--- src/rtl/muldiv_seq.sv ---
// Multi-cycle unsigned multiply / restoring divide sequencer built around one shared
// add-with-carry-in / B-invert ALU; one iteration per clock, single-cycle done pulse.

module muldiv_alu #(
   parameter int WIDTH = 16
) (
   input  logic [WIDTH-1:0] a,
   input  logic [WIDTH-1:0] b,
   input  logic             ci,
   input  logic             nb,
   output logic [WIDTH-1:0] s
);
   logic [WIDTH-1:0] bx_s;

   // optional B inversion followed by the modulo-2^WIDTH add
   always_comb begin
      if (nb) begin
         bx_s = ~b;
      end else begin
         bx_s = b;
      end
      s = a + bx_s + {{(WIDTH-1){1'b0}}, ci};
   end
endmodule

module muldiv_seq #(
   parameter int WIDTH = 16,
   parameter int ITER  = 16
) (
   input  logic             clk,
   input  logic             rst,
   input  logic             start,
   input  logic             op,
   input  logic [WIDTH-1:0] a,
   input  logic [WIDTH-1:0] b,
   output logic             busy,
   output logic             done,
   output logic [WIDTH-1:0] result_lo,
   output logic [WIDTH-1:0] result_hi,
   output logic             div_by_zero
);
   localparam int CNT_W = $clog2(ITER);

   typedef enum logic [1:0] {
      IDLE = 2'd0,
      RUN  = 2'd1,
      DONE = 2'd2
   } state_t;

   state_t            state_r, state_s;
   logic              busy_s, done_s;
   logic              accept_s, dbz_s;
   logic              op_r;
   logic [CNT_W-1:0]  cnt_r;
   logic [WIDTH-1:0]  hi_r, lo_r, opnd_r;
   logic [WIDTH-1:0]  hi_nxt_s, lo_nxt_s;
   logic [WIDTH:0]    r17_s;
   logic [WIDTH-1:0]  alu_a_s, alu_b_s, alu_s;
   logic              alu_ci_s, alu_nb_s, carry_s, b15_s;

   // The ALU has no carry-out, so recover it from the MSBs of its operands and sum.
   function automatic logic alu_carry(input logic a15, input logic b15, input logic s15);
      return (a15 & b15) | ((a15 | b15) & ~s15);
   endfunction

   muldiv_alu #(.WIDTH(WIDTH)) u_alu (
      .a  (alu_a_s),
      .b  (alu_b_s),
      .ci (alu_ci_s),
      .nb (alu_nb_s),
      .s  (alu_s)
   );

   assign accept_s = start & ((state_r == IDLE) | (state_r == DONE));
   assign dbz_s    = accept_s & op & (b == {WIDTH{1'b0}});

   // state register with registered status outputs
   always_ff @(posedge clk) begin
      if (rst) begin
         state_r <= IDLE;
         busy    <= 1'b0;
         done    <= 1'b0;
      end else begin
         state_r <= state_s;
         busy    <= busy_s;
         done    <= done_s;
      end
   end

   // next-state decode
   always_comb begin
      state_s = state_r;
      case (state_r)
         IDLE, DONE: begin
            if (dbz_s) begin
               state_s = DONE;
            end else if (accept_s) begin
               state_s = RUN;
            end else begin
               state_s = IDLE;
            end
         end
         RUN: begin
            if (cnt_r == CNT_W'(ITER - 1)) begin
               state_s = DONE;
            end else begin
               state_s = RUN;
            end
         end
         default: state_s = IDLE;
      endcase
   end

   // status outputs follow the state being entered
   always_comb begin
      busy_s = 1'b0;
      done_s = 1'b0;
      case (state_s)
         RUN:     busy_s = 1'b1;
         DONE:    done_s = 1'b1;
         default: begin
            busy_s = 1'b0;
            done_s = 1'b0;
         end
      endcase
   end

   // ALU operand steering for one shift-add or restoring-divide step
   always_comb begin
      r17_s    = {hi_r, lo_r[WIDTH-1]};
      alu_a_s  = hi_r;
      alu_b_s  = {WIDTH{1'b0}};
      alu_ci_s = 1'b0;
      alu_nb_s = 1'b0;
      if (op_r) begin
         alu_a_s  = r17_s[WIDTH-1:0];
         alu_b_s  = opnd_r;
         alu_ci_s = 1'b1;
         alu_nb_s = 1'b1;
      end else if (lo_r[0]) begin
         alu_b_s = opnd_r;
      end else begin
         alu_b_s = {WIDTH{1'b0}};
      end
   end

   // working-register update for the current step
   always_comb begin
      if (alu_nb_s) begin
         b15_s = ~alu_b_s[WIDTH-1];
      end else begin
         b15_s = alu_b_s[WIDTH-1];
      end
      carry_s = alu_carry(alu_a_s[WIDTH-1], b15_s, alu_s[WIDTH-1]);
      if (!op_r) begin
         hi_nxt_s = {carry_s, alu_s[WIDTH-1:1]};
         lo_nxt_s = {alu_s[0], lo_r[WIDTH-1:1]};
      end else if (r17_s[WIDTH] | carry_s) begin
         hi_nxt_s = alu_s;
         lo_nxt_s = {lo_r[WIDTH-2:0], 1'b1};
      end else begin
         hi_nxt_s = r17_s[WIDTH-1:0];
         lo_nxt_s = {lo_r[WIDTH-2:0], 1'b0};
      end
   end

   // operand capture, iteration and result registers
   always_ff @(posedge clk) begin
      if (rst) begin
         op_r        <= 1'b0;
         cnt_r       <= {CNT_W{1'b0}};
         hi_r        <= {WIDTH{1'b0}};
         lo_r        <= {WIDTH{1'b0}};
         opnd_r      <= {WIDTH{1'b0}};
         result_lo   <= {WIDTH{1'b0}};
         result_hi   <= {WIDTH{1'b0}};
         div_by_zero <= 1'b0;
      end else if (accept_s) begin
         op_r   <= op;
         cnt_r  <= {CNT_W{1'b0}};
         hi_r   <= {WIDTH{1'b0}};
         lo_r   <= op ? a : b;
         opnd_r <= op ? b : a;
         if (dbz_s) begin
            result_lo   <= {WIDTH{1'b1}};
            result_hi   <= a;
            div_by_zero <= 1'b1;
         end else begin
            div_by_zero <= 1'b0;
         end
      end else if (state_r == RUN) begin
         hi_r  <= hi_nxt_s;
         lo_r  <= lo_nxt_s;
         cnt_r <= cnt_r + {{(CNT_W-1){1'b0}}, 1'b1};
         if (cnt_r == CNT_W'(ITER - 1)) begin
            result_lo <= lo_nxt_s;
            result_hi <= hi_nxt_s;
         end
      end
   end
endmodule

--- config.mk ---
export PLATFORM = asap7
export DESIGN_NAME = muldiv_seq
export DESIGN_NICKNAME = d
export VERILOG_FILES = /design/src/rtl/muldiv_seq.sv
export SDC_FILE = /design/constraint.sdc
export NUM_CORES = 1
export LEC_CHECK = 0
export ABC_AREA = 1
export BUFFER_PORTS_ARGS = -buffer_cell BUFx2_ASAP7_75t_R
export CAP_MARGIN = 20
export CORE_MARGIN = 1.5
export CORE_UTILIZATION = 60
export CORNER = TC
export DETAILED_ROUTE_END_ITERATION = 10
export PLACE_DENSITY = 0.82
export SYNTH_ARGS = -nofsm -noshare
export SYNTH_HDL_FRONTEND = slang
export SYNTH_SLANG_ARGS = --single-unit
export TNS_END_PERCENT = 30
--- constraint.sdc ---
# times in ps, capacitances in fF
create_clock -name clk -period 745 [get_ports clk]
set_clock_uncertainty 20 [all_clocks]
set_input_delay 37.25 -clock clk [delete_from_list [all_inputs] [get_ports clk]]
set_output_delay 37.25 -clock clk [all_outputs]
set_load 5 [all_outputs]
==> results.md, run 1 <==
* First-pass GRT wire length at 3220 um
* M4 wire len at 228 um
* Ys Warns at 1
* CTS Buf Count at 9
* Combinational Power Share at a little over a third
* Post-layout min period at 654 ps
* CP arrival at 687 ps
* CP Capture Type: register
* Clock power share at 21.6%
* Power Total at 383 uW
* WL M2 at about 700 um
* Ant diodes at 0
* Initial DRC count at 138
* Reg clk slew, reported paths at 28 ps
* Syn Nets at 832
* Worst-margin pin slew at 282 ps
* Crit Path Max Fanout at 21
* Setup violators final at 0
* Clk sinks at slightly below 90
* R2R depth at 18
* # rows at 45
* Number of H-tree levels at 3
* Die H at between 15 and 20 um
* Routed Wire Length at 2030 um
* Top delay family on crit path: simple AND/OR/NAND/NOR gates
* CTS tree: done
* DR vias/cell at 7.37
* Gr ovfl total at 0
* Initial Util at 60.9%
* Post-synthesis sequential element count at 88
* Fraction of layout cells with a size suffix above 1 at a little over a quarter
* Startpoint Class: register
* Area leader, netlist: DFFHQNx1
* Seq/Total Area, Yosys at 28.3%
* RSZ-0062 raised after global routing: no
* Syn_area_per_cell at 0.114 um^2
* Die ar. at 234 um^2
* Wire length per cell at between 2 and 2.5 um
* Vias in the first global route at 6,614
* Fraction of registers with async set/reset at 0%
* Internal power at 243 uW
* Cells after synthesis at between 700 and 800
* Nets at 909
* First-pass DRT Iterations at 4
* Max VDD drop at 1210 uV
* Detail Placement HPWL at 1540 um
* RePlAce Congestion at 0.570
* Hold crit path type: input port to register
* Crit-path slowest cell: DFFHQNx2
* Root Driver: BUFx4
* Final Max Slew Viols at 0
* Latest clock arrival within the worst-skew pair at 65 ps
* Crit path launch: op_r
* Port buffer count at 70
* Critical path depth at 18
* Max Cap Violations at 0
* Status: finished clean
* Seq pwr share at 42.0%
* Critical R2R Launch: op_r
* Total track usage at 10.6%
* Period utilisation layout at 87.8%
* Placeable Area at 149 um^2
* Cell Area, Synth at between 90 and 100 um^2
* LEAKAGE at 86.7 nW
* Top cells by area, synth: DFFHQNx1, AO21x1, AOI21x1, NAND2x1, NOR2x1
* M3 WL at 1050 um
* Critical path required time at 778 ps
* CP endpoint: result_hi[15]
* Critical path's largest stage delay at about 110 ps
* Most used flip-flop cell after synthesis: DFFHQNx1
* Net Sw Frac at between 30% and 40%
* F_max at ~1.5 GHz
* IO Pins at 71
* Via Count at 7,121
* Largest net degree at the start of global routing at 44
* Crit-path cells: NAND2x2 -> NOR2x1 -> OAI21x1 -> NAND2x2 -> NOR2x1 -> NAND2x1 -> OAI21x1 -> AOI21x1 -> OA21x2 -> FAx1 -> NOR2x1 -> INVx1 -> AO21x1 -> AO21x1 -> OAI21x1 -> NOR2x1 -> AO21x1 -> AO21x1
* Remaining DRCs at 0
* Hold Crit Depth at 5
* Fillers at 765
* Power Density at 3850 nW/um^2
* Hold buffer count at cts at 33
* Post-cts sizing count at 0
* Postcts setup bufs at 0
* Relative slew slack at between 10% and 20%
* Final hold violation count at 0
* Top cell type's share of synthesized area at 28.3%
* Psw at 139 uW
* WS Path Type: register to register
* DRT antenna net count at 0
* Setup_tns at 0 ps
* Die Wd at 15.3 um
* R2r endpoint: result_hi[15]
* Flop2flop setup slack at between 90 and 100 ps
* Buf/Inv on CP at 1
* Area Overhead vs Synth at 9.62%
* Max clock buf depth at 2
* Synth unique cells at 34
[cell usage after synthesis (4+ instances only)]
library cell,count
AND2x2,43
AND3x1,12
AO21x1,128
AO22x1,25
AO32x1,9
AOI21x1,95
BUFx2,35
BUFx3,5
DFFHQNx1,88
INVx1,108
NAND2x1,59
NOR2x1,59
OA211x2,4
OA21x2,27
OAI21x1,39
OR2x2,6
OR3x1,7
OR4x1,5
XNOR2x2,7
XOR2x2,12
[worst register-to-register path, stage by stage, from the launching register on]
cell and delay, ps:
DFFHQNx2 109, NAND2x2 76, NOR2x1 37, OAI21x1 35, NAND2x2 19, NOR2x1 21, NAND2x1 13, OAI21x1 17
AOI21x1 16, OA21x2 29, FAx1 60, NOR2x1 34, INVx1 42, AO21x1 26, AO21x1 19, OAI21x1 17
NOR2x1 15, AO21x1 19, AO21x1 19
[power by group through the flow]
stage	Sequential, mW	Combinational [mW]	Clock, mW
3_3_place_gp	0.166	0.132	0
4_1_cts	0.161	0.138	0.0825
5_1_grt	0.161	0.145	0.0869
2_1_floorplan	0.164	0.121	0
6_report	0.161	0.139	0.0828
3_5_place_dp	0.167	0.133	0
[cells in the final DEF (no fill, tap or decap), types with 2 or more instances in the layout]
cell	instances
FAx1	2
INVx1	108
DFFHQNx1	87
OA211x2	4
BUFx2	106
INVx5	2
AND3x1	12
XOR2x2	12
OR4x1	5
BUFx4	9
AO21x1	128
AO22x1	25
OR3x1	7
AOI21x1	95
XNOR2x2	7
NAND2x2	2
BUFx3	5
MAJx2	2
NAND2x1	59
AO32x1	9
NOR2x1	59
OAI21x1	39
OR2x2	6
OA21x2	27
AND2x2	43
XNOR2x1	2
NAND3x1	2
INVx3	3
[final cells by class]
class	count	area [um^2]	share of cell area, %
multi-input cells	551	56.4	56.7
clock buffers	12	1.31	1.32
repair buffers	111	8.24	8.28
clock inverters	4	0.321	0.322
flip-flops and latches	88	25.7	25.8
inverters	110	4.88	4.91
well taps	90	2.62	2.64
[state kept, by name, summed over array words and instances, names as in the netlist]
name,cells
lo_r,16
op_r,1
result_lo,16
hi_r,16
cnt_r,4
busy,1
opnd_r,16
result_hi,16
done,1
div_by_zero,1
[layer usage]
| metal | track usage (%) | part of all wire (%) |
|---|---|---|
| M7 | 0 | 0 |
| M6 | 0 | 0 |
| M5 | 2.35 | 3.0 |
| M4 | 2.91 | 11 |
| M3 | 22.6 | 51 |
| M2 | 23.4 | 34 |
[through the flow]
step / setup slack (ps) / hold WS [ps] / instance area, um^2 / instances / util (%)
6_report: 90.8 / 7.65 / 99.5 / 966 / 66.8
4_1_cts: 94.9 / 0.159 / 99.3 / 964 / 66.7
3_5_place_dp: 95.3 / 44.9 / 95.3 / 915 / 64.0
5_1_grt: 65.2 / 4.35 / 99.5 / 966 / 66.8
2_1_floorplan: 200 / 41.9 / 90.8 / 794 / -
3_3_place_gp: 104 / 43.9 / 95.3 / 915 / 64.0
[kinds of logic after synthesis]
group,after synthesis,synth area share (%)
compound gates,328,38.1
xor+xnor,21,3.74
fa+ha+maj,4,0.739
buf+inv,155,9.54
flops,88,28.3
simple gates,198,19.6
[how the worst min path moves through the flow]
stage                       to  slack, ps  startpoint
finish                 lo_r[4]          8        b[4]
global route           lo_r[4]          4        b[4]
CTS                 opnd_r[14]        0.2       b[14]
detailed placement    cnt_r[3]         45    cnt_r[3]
global placement      cnt_r[3]         44    cnt_r[3]
floorplan             lo_r[15]         42       b[15]
Note: power is estimated with default switching activity, not from simulation.
==> inputs of run 2 (changes only) <==
- CORE_UTILIZATION: 60 -> 61
- PLACE_DENSITY: 0.82 -> 0.83
- SYNTH_HIERARCHICAL: default -> 1
- SYNTH_MINIMUM_KEEP_SIZE: default -> 0
==> results.md, run 2 <==
* Status: finished clean
* M4 wire len at between 200 and 300 um
* Number of H-tree levels at 3
* Syn_area_per_cell at 0.116 um^2
* Nets at around 1,000
* CP arrival at between 700 and 800 ps
* WS Path Type: register to register
* Critical Path Most Common Cell: OAI21x1
* Ys Warns at 33
* Max VDD drop at 1810 uV
* Relative slew slack at about a third
* Top delay family on crit path: compound AO/OA/AOI/OAI gates
* Period utilisation layout at 94.5%
* Post-synth top cells: INVx1, AOI21x1, NOR2x1
* Max Cap Violations at 0
* Clk sinks at 88
* First-pass DRT Iterations at 4
* Reg clk slew, reported paths at 29 ps
* Final Max Slew Viols at 0
* Area leader, netlist: DFFHQNx1
* Crit Path Max Fanout at 46
* DRT antenna net count at 0
* Initial DRC count at 171
* M3 WL at 1170 um
* Die ar. at 260 um^2
* DR vias/cell at 7.14
* Synth unique cells at 35
* First-pass GRT wire length at 3630 um
* Syn Nets at ~950
* Die Wd at 16.1 um
* Psw at 162 uW
* Clock power share at around a quarter
* Seq/Total Area, Yosys at 24.4%
* Most frequent cells in the layout: INVx1, AOI21x1, BUFx2
* Buf/Inv on CP at 6
* Area Overhead vs Synth at 9.30%
* Post-cts sizing count at 0
* Top cell type's share of synthesized area at 24.4%
* Largest net degree at the start of global routing at 66
* Worst-margin pin slew at ~210 ps
* Cell Area, Synth at approximately 110 um^2
* RePlAce Congestion at 0.596
* Combinational Power Share at 38.2%
* Seq pwr share at a little over a third
* WL M2 at 796 um
* CP Capture Type: register
* Initial Util at 62.1%
* # rows at 48
* Port buffer count at 70
* Power Density at 3940 nW/um^2
* Final hold violation count at 0
* Combinational family with the most area after synthesis: compound AO/OA/AOI/OAI gates
* Via Count at 7,783
* Placed Area at 109 um^2
* Fraction of layout cells with a size suffix above 1 at 30.8%
* Total track usage at 10.7%
* Post-synthesis sequential element count at 88
* Most used flip-flop cell after synthesis: DFFHQNx1
* Detail Placement HPWL at 1760 um
* Critical path required time at 784 ps
* Die H at 16.1 um
* Internal power at 291 uW
* Simple-gate portion of the synthesized area at between 20% and 30%
* Placeable Area at between 150 and 200 um^2
* CTS Buf Count at 9
* Wire length per cell at 2.10 um
* Root Driver: BUFx4
* Post-synthesis compound-gate area fraction at between 30% and 40%
* Setup_tns at 0 ps
* Dominant cell by count in the synthesized netlist: INVx1
* Power Total at 453 uW
* Critical path's largest stage delay at around 83 ps
* XOR/XNOR share of the synthesized area at under 10%
* Crit-path cells: BUFx3 -> NOR2x1 -> INVx1 -> OAI21x1 -> FAx1 -> INVx1 -> NOR2x1 -> INVx1 -> OAI21x1 -> OAI21x1 -> NAND2x1 -> AOI21x1 -> NAND2x1 -> AOI21x1 -> NOR2x2 -> INVx1 -> NAND3x1 -> OAI21x1 -> OAI21x1 -> INVx1 -> OAI21x1 -> AOI21x1
* Routed Wire Length at 2290 um
* IO Pins at 71
* LEAKAGE at 102 nW
* Max clock buf depth at 2
* Fraction of registers with async set/reset at 0%
* Adder-cell share of the synthesized area at 0.388%
* Latest clock arrival within the worst-skew pair at 67 ps
* Cells after synthesis at around 910
* Crit-path slowest cell: DFFHQNx2
* CTS tree: done
* Startpoint Class: register
* Hold crit path type: input port to register
* Net Sw Frac at 35.7%
* Remaining DRCs at 0
* Post-layout min period at about 700 ps
* Setup violators final at 0
* F_max at 1.42 GHz
* Top cells by area, synth: DFFHQNx1, AOI21x1, OAI21x1, NOR2x1, NAND2x1
* Fin area at 115 um^2
* RSZ-0062 raised after global routing: no
* Ant diodes at 0
* Vias in the first global route at 7,170
* Gr ovfl total at 0
* Final hold slack at around 6 ps
[run 2: cell families (layout without fill, tap and decap cells)]
logic type | after synthesis | in the layout
and+or+nand+nor | 251 | 251
DFF | 88 | 88
buffers and inverters | 174 | 260
adders and majority gates | 2 | 2
AOI/OAI and AO/OA | 339 | 339
xor gates and xnor gates | 54 | 54
[run 2: layout make-up]
| cell class | count | area [um^2] |
|---|---|---|
| Tap cell | 96 | 2.80 |
| Clock inverter | 2 | 0.219 |
| Timing Repair Buffer | 120 | 9.04 |
| Inverter | 124 | 5.50 |
| Sequential cell | 88 | 25.7 |
| Clock buffer | 14 | 2.46 |
| Fill cell | 885 | 54.4 |
| Multi-Input combinational cell | 646 | 69.2 |
[run 2: worst paths after layout]
kind	from	endpoint	slack, ps	cells past startpoint
hold / removal	b[11]	lo_r[11]	6	5
hold reg to reg	result_hi[12]	result_hi[12]	47	3
setup reg to reg	op_r	lo_r[0]	41	22
setup / recovery	op_r	lo_r[0]	41	22
[run 2: what timing repair did]
action	4_1_cts	5_1_grt
hold endpoints to repair	41	1
setup buffers	0	0
hold buffers	41	1
[run 2: worst min-delay path, stage by stage]
cell     delay, ps
BUFx2           15
BUFx2           19
NAND2x1         11
AO21x1          19
AOI21x1          9
[run 2: per-stage QoR]
stage                     std cells  utilization (%)  worst slack (ps)
after floorplan                 908                -              83.3
after global placement         1031             64.4              64.6
after detailed placement       1031             64.4              54.6
after CTS                      1088             67.7              47.2
after global routing           1090             67.9              11.9
final                          1090             67.9              41.3
[run 2: layer usage]
layer / vias up / GRT usage, % / part of all wire [%]
M1: 3094 / - / -
M2: 4178 / 23.8 / 35
M3: 461 / 22.8 / 51
M4: 50 / 3.36 / 12
M5: 0 / 1.61 / 2.0
M6: 0 / 0 / 0
M7: - / 0 / 0
[run 2: power by group through the flow]
stage	clock [mW]	combinational [mW]	sequential, mW
floorplan	0	0.150	0.164
global placement	0	0.164	0.166
detailed placement	0	0.165	0.166
CTS	0.121	0.171	0.160
global route	0.124	0.180	0.160
finish	0.121	0.173	0.160
==> inputs of run 3 (changes only) <==
- SETUP_SLACK_MARGIN: default -> 50.0
==> results.md, run 3 (same netlist as run 2, synthesis figures left out) <==
* Initial Util at between 60 and 70%
* Post-layout min period at 666 ps
* Worst-margin pin slew at between 200 and 250 ps
* LEAKAGE at approximately 100 nW
* RSZ-0062 raised after global routing: no
* Period utilisation layout at between 80% and 90%
* Fin worst setup slack at about 79 ps
* Remaining DRCs at 0
* CTS tree: done
* Reg clk slew, reported paths at 30 ps
* Top delay family on crit path: compound AO/OA/AOI/OAI gates
* First-pass GRT wire length at 3640 um
* Latest clock arrival within the worst-skew pair at 67 ps
* Psw at 162 uW
* Ant diodes at 0
* Max Cap Violations at 0
* # rows at 48
* Max VDD drop at around 1800 uV
* Cell total after placement at about 1,000
* Die H at 16.1 um
* Crit Path Max Fanout at 46
* Clk sinks at 88
* Status: finished clean
* Area Overhead vs Synth at 9.62%
* Crit path launch: op_r
* Power Density at 3940 nW/um^2
* CP Capture Type: register
* Fraction of layout cells with a size suffix above 1 at 31.0%
* Via Count at between 7,000 and 8,000
* Die Wd at 16.1 um
* Largest net degree at the start of global routing at 66
* Relative slew slack at about a third
* Detail Placement HPWL at between 1500 and 2000 um
* Clock power share at 26.6%
* Critical path required time at between 700 and 800 ps
* Most frequent cells in the layout: INVx1, AOI21x1, BUFx2
* Port buffer count at 70
* DR vias/cell at 7.12
* IO Pins at 71
* Critical path's largest stage delay at 83 ps
* Net Sw Frac at 35.7%
* Final Max Slew Viols at 0
* Vias in the first global route at roughly 7,200
* Root Driver: BUFx4
* Die ar. at 260 um^2
* F_max at 1.50 GHz
* RePlAce Congestion at 0.596
* First-pass DRT Iterations at 4
* Startpoint Class: register
* Total track usage at 10.7%
* Internal power at just under 300 uW
* Critical Path Most Common Cell: AOI21x1
* Seq pwr share at 35.2%
* Gr ovfl total at 0
* Fillers at 883
* HP Start: b[11]
* CTS Buf Count at 9
* Pre-CTS setup slack at between 50 and 60 ps
* CP arrival at 699 ps
* Crit-path slowest cell: DFFHQNx2
* Hold crit path type: input port to register
* Buf/Inv on CP at 5
* Post-Layout Cell Count at 1,093
* DRT antenna net count at 0
* Wire length per cell at between 2 and 2.5 um
* Setup_tns at 0 ps
* Combinational Power Share at 38.2%
* Max clock buf depth at 2
* Initial DRC count at about 160
* Final hold violation count at 0
* WS Path Type: register to register
* Crit-path cells: BUFx4 -> NOR2x1 -> INVx1 -> OAI21x1 -> FAx1 -> INVx1 -> NOR2x1 -> INVx1 -> OAI21x1 -> OAI21x1 -> NAND2x1 -> AOI21x1 -> NAND2x1 -> AOI21x1 -> NOR2x2 -> AOI21x1 -> AOI21x1 -> BUFx6f -> AOI21x1 -> AOI21x1 -> OAI21x1 -> AOI21x1
* Placeable Area at around 170 um^2
* Critical R2R Launch: op_r
* Routed Wire Length at 2300 um
* Setup violators final at 0
* Nets at 1,030
* Number of H-tree levels at 3
-- run 3: cell types whose count changed in the layout (fill, tap and decap cells not counted), sizes merged --
cell	before	now
BUF	134	137
-- run 3: metal layers --
metal	GRT usage, %	vias to the layer above	wire [um]
M7	0	-	0
M6	0	0	0
M5	1.59	0	46
M4	3.33	52	276
M3	22.8	442	1170
M2	23.9	4187	807
M1	-	3100	-
-- run 3: final cells by class --
| cell class | count | area, um^2 | share of cell area [%] |
|---|---|---|---|
| flip-flops and latches | 88 | 25.7 | 22.3 |
| clock buffers | 14 | 2.46 | 2.14 |
| inverters | 124 | 5.50 | 4.77 |
| multi-input cells | 646 | 69.2 | 60.1 |
| repair buffers | 123 | 9.37 | 8.13 |
| well taps | 96 | 2.80 | 2.43 |
| clock inverters | 2 | 0.219 | 0.190 |
-- run 3: stage by stage --
stage          power [mW]  hold slack (ps)  utilization, %  instance area (um^2)
2_1_floorplan       0.314             32.7               -                   105
3_5_place_dp        0.331             47.3            64.4                   109
5_1_grt             0.465             4.41            68.1                   115
6_report            0.454             6.54            68.1                   115
3_3_place_gp        0.330             47.1            64.4                   109
4_1_cts             0.452            0.524            67.9                   115
-- run 3: repair_timing --
action	in CTS	in global routing
endpoints found under the hold margin	41	1
setup endpoints to repair	2	14
hold buffers	41	1
setup buffers	3	0
pin swaps	1	0
resized for setup	0	1
-- run 3: power groups by stage --
stage,Sequential [mW],Clock [mW],Combinational [mW]
global placement,0.166,0,0.164
detailed placement,0.166,0,0.165
CTS,0.160,0.121,0.171
finish,0.160,0.121,0.173
floorplan,0.164,0,0.150
global route,0.160,0.124,0.180
-- run 3: worst paths after layout --
check	slack, ps	end	cells past startpoint
worst max-delay path	79	result_hi[12]	22
worst min-delay path	7	lo_r[11]	5
worst max register to register	79	result_hi[12]	22
worst min register to register	47	result_hi[12]	3
-- run 3: worst min-delay path: cells and delay by family --
kind	cells	cell delay, ps
buffers and inverters	2	34
AOI/OAI and AO/OA	2	28
and+or+nand+nor	1	11
